**config.mk**
```make
export PLATFORM = asap7
export DESIGN_NAME = mem_bus_arbiter
export DESIGN_NICKNAME = d
export VERILOG_FILES = /design/src/rtl/mem_bus_arbiter.sv
export SDC_FILE = /design/constraint.sdc
export NUM_CORES = 1
export LEC_CHECK = 0
export BUFFER_PORTS_ARGS = -buffer_cell BUFx2_ASAP7_75t_R
export CORE_MARGIN = 1.5
export CORE_UTILIZATION = 40
export CORNER = TC
export DETAILED_ROUTE_END_ITERATION = 16
export PLACE_DENSITY_LB_ADDON = 0.2
export RECOVER_POWER = 100
export SLEW_MARGIN = 30
export SYNTH_ARGS = -nofsm -noshare
export SYNTH_HDL_FRONTEND = slang
export SYNTH_SLANG_ARGS = --single-unit
export TNS_END_PERCENT = 20
```
**constraint.sdc**
```tcl
# times in ps, capacitances in fF
create_clock -name clk -period 561 [get_ports clk]
set_input_delay 28.05 -clock clk [delete_from_list [all_inputs] [get_ports clk]]
set_output_delay 28.05 -clock clk [all_outputs]
set_load 10 [all_outputs]
```
**src/rtl/mem_bus_arbiter.sv**
```systemverilog
// mem_bus_arbiter: two-host round-robin sequencer, one outstanding A/D transaction with response timeout
module mem_bus_arbiter #(
   parameter int ADDR_WIDTH = 12,
   parameter int DATA_WIDTH = 32,
   parameter int MASK_WIDTH = 4,
   parameter int TIMEOUT    = 255
) (
   input  logic                  clk,
   input  logic                  reset,
   input  logic                  h0_a_valid_i,
   output logic                  h0_a_ready_o,
   input  logic [ADDR_WIDTH-1:0] h0_a_address_i,
   input  logic [2:0]            h0_a_opcode_i,
   input  logic [DATA_WIDTH-1:0] h0_a_data_i,
   input  logic [1:0]            h0_a_size_i,
   input  logic [MASK_WIDTH-1:0] h0_a_mask_i,
   output logic                  h0_d_valid_o,
   output logic [2:0]            h0_d_opcode_o,
   output logic [1:0]            h0_d_size_o,
   output logic [DATA_WIDTH-1:0] h0_d_data_o,
   output logic                  h0_d_error_o,
   input  logic                  h1_a_valid_i,
   output logic                  h1_a_ready_o,
   input  logic [ADDR_WIDTH-1:0] h1_a_address_i,
   input  logic [2:0]            h1_a_opcode_i,
   input  logic [DATA_WIDTH-1:0] h1_a_data_i,
   input  logic [1:0]            h1_a_size_i,
   input  logic [MASK_WIDTH-1:0] h1_a_mask_i,
   output logic                  h1_d_valid_o,
   output logic [2:0]            h1_d_opcode_o,
   output logic [1:0]            h1_d_size_o,
   output logic [DATA_WIDTH-1:0] h1_d_data_o,
   output logic                  h1_d_error_o,
   output logic                  m_a_valid_o,
   output logic [ADDR_WIDTH-1:0] m_a_address_o,
   output logic [2:0]            m_a_opcode_o,
   output logic [DATA_WIDTH-1:0] m_a_data_o,
   output logic [1:0]            m_a_size_o,
   output logic [MASK_WIDTH-1:0] m_a_mask_o,
   input  logic                  m_d_valid_i,
   input  logic [2:0]            m_d_opcode_i,
   input  logic [1:0]            m_d_size_i,
   input  logic [DATA_WIDTH-1:0] m_d_data_i
);
   localparam int TW = $clog2(TIMEOUT + 1);
   typedef enum logic [1:0] {S_IDLE, S_ISSUE, S_WAIT, S_RESP} state_t;
   state_t                state_q, state_d;
   logic                  last_q, last_d, owner_q, owner_d;
   logic [ADDR_WIDTH-1:0] addr_q, addr_d;
   logic [2:0]            op_q, op_d, rop_q, rop_d;
   logic [DATA_WIDTH-1:0] data_q, data_d, rdata_q, rdata_d;
   logic [1:0]            size_q, size_d, rsize_q, rsize_d;
   logic [MASK_WIDTH-1:0] mask_q, mask_d;
   logic                  rerr_q, rerr_d;
   logic [TW-1:0]         timer_q, timer_d;
   logic                  win, idle;
   assign idle = state_q == S_IDLE;
   assign win  = (h0_a_valid_i && h1_a_valid_i) ? ~last_q : h1_a_valid_i;
   assign h0_a_ready_o = idle && h0_a_valid_i && !win;
   assign h1_a_ready_o = idle && h1_a_valid_i && win;
   assign m_a_valid_o   = state_q == S_ISSUE;
   assign m_a_address_o = addr_q;
   assign m_a_opcode_o  = op_q;
   assign m_a_data_o    = data_q;
   assign m_a_size_o    = size_q;
   assign m_a_mask_o    = mask_q;
   assign h0_d_valid_o  = state_q == S_RESP && !owner_q;
   assign h1_d_valid_o  = state_q == S_RESP && owner_q;
   assign h0_d_opcode_o = h0_d_valid_o ? rop_q : '0;
   assign h0_d_size_o   = h0_d_valid_o ? rsize_q : '0;
   assign h0_d_data_o   = h0_d_valid_o ? rdata_q : '0;
   assign h0_d_error_o  = h0_d_valid_o && rerr_q;
   assign h1_d_opcode_o = h1_d_valid_o ? rop_q : '0;
   assign h1_d_size_o   = h1_d_valid_o ? rsize_q : '0;
   assign h1_d_data_o   = h1_d_valid_o ? rdata_q : '0;
   assign h1_d_error_o  = h1_d_valid_o && rerr_q;
   // sequencing: accept, issue one beat, wait or time out, return response to owner
   always_comb begin
      state_d = state_q;
      last_d  = last_q;
      owner_d = owner_q;
      addr_d  = addr_q;
      op_d    = op_q;
      data_d  = data_q;
      size_d  = size_q;
      mask_d  = mask_q;
      rop_d   = rop_q;
      rsize_d = rsize_q;
      rdata_d = rdata_q;
      rerr_d  = rerr_q;
      timer_d = timer_q;
      case (state_q)
         S_IDLE: if (h0_a_valid_i || h1_a_valid_i) begin
            owner_d = win;
            last_d  = win;
            addr_d  = win ? h1_a_address_i : h0_a_address_i;
            op_d    = win ? h1_a_opcode_i : h0_a_opcode_i;
            data_d  = win ? h1_a_data_i : h0_a_data_i;
            size_d  = win ? h1_a_size_i : h0_a_size_i;
            mask_d  = win ? h1_a_mask_i : h0_a_mask_i;
            state_d = S_ISSUE;
         end
         S_ISSUE, S_WAIT: if (m_d_valid_i) begin
            rop_d   = m_d_opcode_i;
            rsize_d = m_d_size_i;
            rdata_d = m_d_data_i;
            rerr_d  = 1'b0;
            state_d = S_RESP;
         end else if (state_q == S_ISSUE) begin
            timer_d = '0;
            state_d = S_WAIT;
         end else if (timer_q == TW'(TIMEOUT - 1)) begin
            rop_d   = op_q == 3'b100 ? 3'b001 : 3'b000;
            rsize_d = size_q;
            rdata_d = '0;
            rerr_d  = 1'b1;
            state_d = S_RESP;
         end else begin
            timer_d = timer_q + 1'b1;
         end
         default: state_d = S_IDLE;
      endcase
   end
   // state and datapath registers; reset aborts any transaction in flight
   always_ff @(posedge clk or posedge reset) begin
      if (reset) begin
         state_q <= S_IDLE;
         last_q  <= 1'b1;
         owner_q <= 1'b0;
         addr_q  <= '0;
         op_q    <= '0;
         data_q  <= '0;
         size_q  <= '0;
         mask_q  <= '0;
         rop_q   <= '0;
         rsize_q <= '0;
         rdata_q <= '0;
         rerr_q  <= 1'b0;
         timer_q <= '0;
      end else begin
         state_q <= state_d;
         last_q  <= last_d;
         owner_q <= owner_d;
         addr_q  <= addr_d;
         op_q    <= op_d;
         data_q  <= data_d;
         size_q  <= size_d;
         mask_q  <= mask_d;
         rop_q   <= rop_d;
         rsize_q <= rsize_d;
         rdata_q <= rdata_d;
         rerr_q  <= rerr_d;
         timer_q <= timer_d;
      end
   end
endmodule

```
==> impl_metrics.json, run 1 <==
{
  "hold_path_depth": 4,
  "num_rows": 53,
  "dieArea_um2": 309,
  "port_buffers": 281,
  "max_slew_margin": -0.397,
  "final_cell_count_no_fill": 1301,
  "cap_violations": 1,
  "nets": 1339,
  "reg2reg_slack_ps": 107,
  "maxSlewViolCount": 94,
  "ir_drop_mv": 2.82,
  "die_height_um": 17.6,
  "drt_first_iter_violations": 189,
  "firstDrtPassIters": 4,
  "netlist.area_leader.share": 0.459,
  "violations": "max-capacitance violations, max-slew violations",
  "drt-m2-wl_um": 876,
  "crit_start": "last_q",
  "syn_inst": 653,
  "whs_endpoint": "m_a_size_o[1]",
  "power.leakage_nw": 92.3,
  "synth.area.top_cells": "DFFASRHQNx1 46%, NOR2x1 8.5%, INVx1 8.1%, AOI21x1 7.8%, OA211x2 7.5%",
  "numCtsBuffers": 9,
  "cts.root.buffer_cell": "BUFx4",
  "grt_pass1_vias": 7327,
  "r2r_cells": 7,
  "cts-resized-gates": 0,
  "grt_start_max_net_pins": 56,
  "synth_common_cells": "158 x INVx1, 103 x DFFASRHQNx1, 83 x NOR2x1",
  "routedWlPerCell_um": 1.83,
  "syn_avg_cell_area_um2": 0.130,
  "ys_types": 27,
  "cp.required_ps": 609,
  "finalCriticalPeriod_ps": 454,
  "period_share": 0.809,
  "grt_pass1_wl_um": 3670,
  "place.detailed.hpwl_um": 1750,
  "syn_area_um2": 85.0,
  "htree_levels": 3,
  "hold_path_class": "input pin to register",
  "reg2reg_from": "last_q",
  "post-route-util": 0.605,
  "routed_wl_um": 2380,
  "vias": 7788,
  "status": "complete, but fails checks",
  "fp.dieW_um": 17.6,
  "gp_congestion": 0.546,
  "p_per_area_nw_per_um2": 11800,
  "synth_top_cell_by_area": "DFFASRHQNx1",
  "ant_nets": 0,
  "cts.sinks": 103,
  "cp.arrival_ps": 502,
  "start_kind": "register",
  "rsz0062_at_grt": "false",
  "drive_above_1_share": 0.463,
  "hold_viol_final": 0,
  "clk_pin_slew_ps": 29,
  "io_pins": 282,
  "start_util": 0.409,
  "async_flop_share": 1.00,
  "hold_start": "h0_a_size_i[1]",
  "r2r-end": "m_a_data_o[17]",
  "seq_area_frac_synth": 0.459,
  "worst_slew_pin_slew_ps": 447,
  "synth-main-ff-cell": "DFFASRHQNx1",
  "ys_warn_count": 1,
  "overflow": 0,
  "clock_path_buffers": 2,
  "avgViaCountPerCell": 5.99,
  "finalClockSkew_ps": 4.51,
  "setup_tns_ps": 0,
  "grt_use_total": 0.0909,
  "crit_fanout": 49,
  "ys_ff_latch": 103,
  "setup_viol": 0,
  "m4WireLength_um": 378,
  "core_area_um2": 208,
  "post-place-cells": 1105,
  "remaining_drc_errors": 0,
  "cts_tree": "built",
  "clk_latency_ps": 66,
  "antennaDiodeCount": 0,
  "syn2layout_area_growth_pct": 47.9,
  "max_freq_mhz": 2200,
  "setup.worst_path.end_class": "register",
  "path_class": "register to register",
  "yosysMostFrequentCell": "INVx1",
  "m3_length_um": 989
}
[kinds of logic (layout without fill, tap and decap cells)]
kind of cell	Yosys count	in the layout	share of synthesized area
flip-flops	103	103	0.459
other	1	103	0.000515
AND/OR/NAND/NOR	176	176	0.185
buffers and inverters	206	646	0.127
AO/OA/AOI/OAI	167	167	0.228
[placed cells by master, fill, tap and decap left out]
cell type    instances
AO221x2              2
AOI22x1              1
NAND2x1             60
NOR2x1              83
AOI21x1             57
AO32x1              34
OR4x1                6
AO21x1               8
BUFx2              466
INVx5                1
BUFx10               4
OR3x1               10
BUFx6f               2
AND4x1               1
INVx4                2
TIEHIx1            103
BUFx3                1
AND5x1               4
AO221x1              1
INVx1              159
BUFx16f              2
AND2x4               1
OA21x2               4
AND3x1               4
BUFx4                9
AO22x1               1
OAI21x1              4
DFFASRHQNx1        103
OR5x1                3
AND2x2               4
OA211x2             55
[registers in the layout, indices dropped and copies added, names as in the netlist]
name           cells
rsize_q            2
rop_q              3
rerr_q             1
state_q            2
owner_q            1
last_q             1
m_a_address_o     12
timer_q            8
m_a_size_o         2
m_a_mask_o         4
m_a_opcode_o       3
m_a_data_o        32
rdata_q           32
[routing by layer]
| metal | share of wire | global-route usage |
|---|---|---|
| M2 | 0.37 | 0.207 |
| M3 | 0.42 | 0.159 |
| M4 | 0.16 | 0.0559 |
| M5 | 0.055 | 0.0302 |
| M6 | 0 | 0 |
| M7 | 0 | 0 |
[worst max-delay path, stage by stage (launching register included)]
cell and delay (ps):
DFFASRHQNx1 62, INVx1 15, AO21x1 149, BUFx10 84, NAND2x1 14, OA211x2 38
BUFx2 24, AOI21x1 11
[through the flow]
step	worst slack (ps)	total power, mW	area [um^2]	hold WS (ps)
2_1_floorplan	140	1.15	89.5	34.7
3_3_place_gp	191	1.30	110	51.4
3_5_place_dp	191	1.31	110	51.7
4_1_cts	139	1.48	125	0.0516
5_1_grt	85.0	1.53	126	0.957
6_report	107	1.48	126	3.31
[worst max path at each step]
stage                                  to  cells after the start
after detailed placement       rsize_q[1]                      5
after global placement         rsize_q[1]                      5
final                      m_a_data_o[17]                      7
after floorplan                    last_q                      1
after CTS                 h1_d_data_o[27]                      4
after global routing       m_a_data_o[17]                      7
[timing repair]
item	CTS	global route
hold buffers	175	2
hold endpoints to repair	134	2
endpoints found under the setup margin	0	0
setup buffers	0	0
[report_power, final]
part | switching (mW) | total, mW | internal [mW]
Combinational | 0.587 | 0.877 | 0.291
Sequential | 0.107 | 0.476 | 0.369
Clock | 0.0720 | 0.126 | 0.0543
[layout make-up]
cell class              instances  area [um^2]
well taps                     106         3.09
inverters                     159         6.95
multi-input cells             343         35.1
clock buffers                  12         1.53
tie cells                     103         4.51
repair buffers                472         35.2
fillers                      1202         82.2
clock inverters                 3        0.277
flip-flops and latches        103         39.0
Power figures use the tool's default switching activity.
==> run 2, diff against run 1 <==
clock period = 470 ps   (was 561 ps; I/O delays follow)
==> impl_metrics.json, run 2 (synthesis gave the netlist of run 1 again) <==
{
  "avgViaCountPerCell": 5.91,
  "grt_pass1_vias": 7209,
  "drive_above_1_share": 0.472,
  "antennaDiodeCount": 0,
  "final_common_cell": "BUFx2",
  "overflow": 0,
  "cts.root.buffer_cell": "BUFx4",
  "path_delay_family": "buffers and inverters",
  "htree_levels": 3,
  "m2_usage": 0.200,
  "grtUsagem3": 0.159,
  "whs_ps": 6.14,
  "finalCriticalPeriod_ps": 427,
  "busiest_layer": "M2",
  "setup_tns_ps": 0,
  "hold_viol_final": 0,
  "path_cells": "OR3x1 -> BUFx2 -> NOR2x1 -> BUFx2",
  "io_pins": 282,
  "period_share": 0.908,
  "cts_setup_buffers": 0,
  "die_height_um": 17.6,
  "p_per_area_nw_per_um2": 13800,
  "start_util": 0.409,
  "crit_start": "state_q[0]",
  "finalClockSkew_ps": 4.89,
  "drt-m2-wl_um": 854,
  "grt_use_total": 0.0901,
  "fp.dieW_um": 17.6,
  "post-place-cells": 1105,
  "cp_common_cell": "BUFx2",
  "firstDrtPassIters": 4,
  "max_freq_mhz": 2340,
  "status": "completed",
  "numCtsBuffers": 9,
  "hold_path_depth": 4,
  "core_area_um2": 208,
  "rsz0062_at_grt": "false",
  "cp.required_ps": 447,
  "num_rows": 53,
  "setup_viol": 0,
  "place.detailed.hpwl_um": 1720,
  "crit_fanout": 39,
  "path_class": "register to primary output",
  "slowest_stage": "DFFASRHQNx1",
  "setup_ws_ps": 43.3,
  "clock_path_buffers": 2,
  "cp.arrival_ps": 403,
  "place_area_um2": 110,
  "slowest_delay_ps": 101,
  "power.leakage_nw": 92.6,
  "maxSlewViolCount": 0,
  "routedWlPerCell_um": 1.80,
  "max_slew_margin": 0.245,
  "m4WireLength_um": 379,
  "start_kind": "register",
  "dieArea_um2": 309,
  "vias": 7800,
  "cts.sinks": 103,
  "layout_common_cells": "487 x BUFx2, 159 x INVx1, 103 x DFFASRHQNx1, 103 x TIEHIx1, 83 x NOR2x1",
  "syn2layout_area_growth_pct": 49.1,
  "ir_drop_mv": 3.22,
  "use_m4": 0.0572,
  "setup.worst_path.end_class": "primary output",
  "r2r_cells": 5,
  "worst_slew_pin_slew_ps": 242,
  "clk_latency_ps": 67,
  "cap_violations": 0,
  "port_buffers": 281,
  "pre_cts_ws_ps": 135,
  "fin_area_um2": 127,
  "gp_congestion": 0.556,
  "nets": 1357,
  "hold_start": "m_d_opcode_i[1]",
  "reg2reg_from": "state_q[0]",
  "ant_nets": 0,
  "cts_tree": "built",
  "remaining_drc_errors": 0,
  "path_buf_inv": 2,
  "grt_start_max_net_pins": 105,
  "grt_pass1_wl_um": 3630,
  "drt_first_iter_violations": 177,
  "hold_path_class": "input pin to register",
  "final_cell_count_no_fill": 1320,
  "path_depth": 4,
  "m3_length_um": 1010,
  "clk_pin_slew_ps": 30,
  "routed_wl_um": 2370
}
[run 2: per-layer routing]
| metal | share of wire | up-vias |
|---|---|---|
| M7 | 0 | - |
| M6 | 0 | 0 |
| M5 | 0.053 | 0 |
| M4 | 0.16 | 124 |
| M3 | 0.43 | 550 |
| M2 | 0.36 | 4015 |
| M1 | - | 3111 |
[run 2: repair_timing]
| item | CTS | global route |
|---|---|---|
| gates resized for setup | 0 | 0 |
| setup endpoints to repair | 0 | 0 |
| endpoints found under the hold margin | 101 | 24 |
| hold buffers | 181 | 15 |
[run 2: layout make-up]
type	instances	area, um^2
Clock buffer	11	1.20
Clock inverter	5	0.496
Fill cell	1189	81.2
Inverter	159	6.95
Multi-Input combinational cell	343	35.1
Sequential cell	103	39.0
Tap cell	106	3.09
Tie cell	103	4.51
Timing Repair Buffer	490	36.3
[run 2: power by group]
part | leakage, nW | internal, mW | switching (mW)
combinational | 72.3 | 0.341 | 0.698
clock | 2.06 | 0.0521 | 0.0909
sequential | 18.3 | 0.439 | 0.128
[run 2: per-stage QoR]
step	total power [mW]	util
3_3_place_gp	1.55	0.531
4_1_cts	1.75	0.602
2_1_floorplan	1.37	-
5_1_grt	1.81	0.610
6_report	1.75	0.610
3_5_place_dp	1.56	0.531
[run 2: worst min-delay path, delay by kind of cell]
family / cells / cell delay (ps)
buffers and inverters: 3 / 49
AOI/OAI and AO/OA: 1 / 18
[run 2: worst paths after layout]
| path | end | slack, ps |
|---|---|---|
| setup / recovery | h0_d_data_o[13] | 43 |
| min in group asynchronous | m_a_data_o[23] | 28 |
| hold / removal | rop_q[1] | 6 |
| setup reg to reg | m_a_address_o[11] | 109 |
| hold reg to reg | m_a_data_o[8] | 55 |
| max in group asynchronous | last_q | 202 |
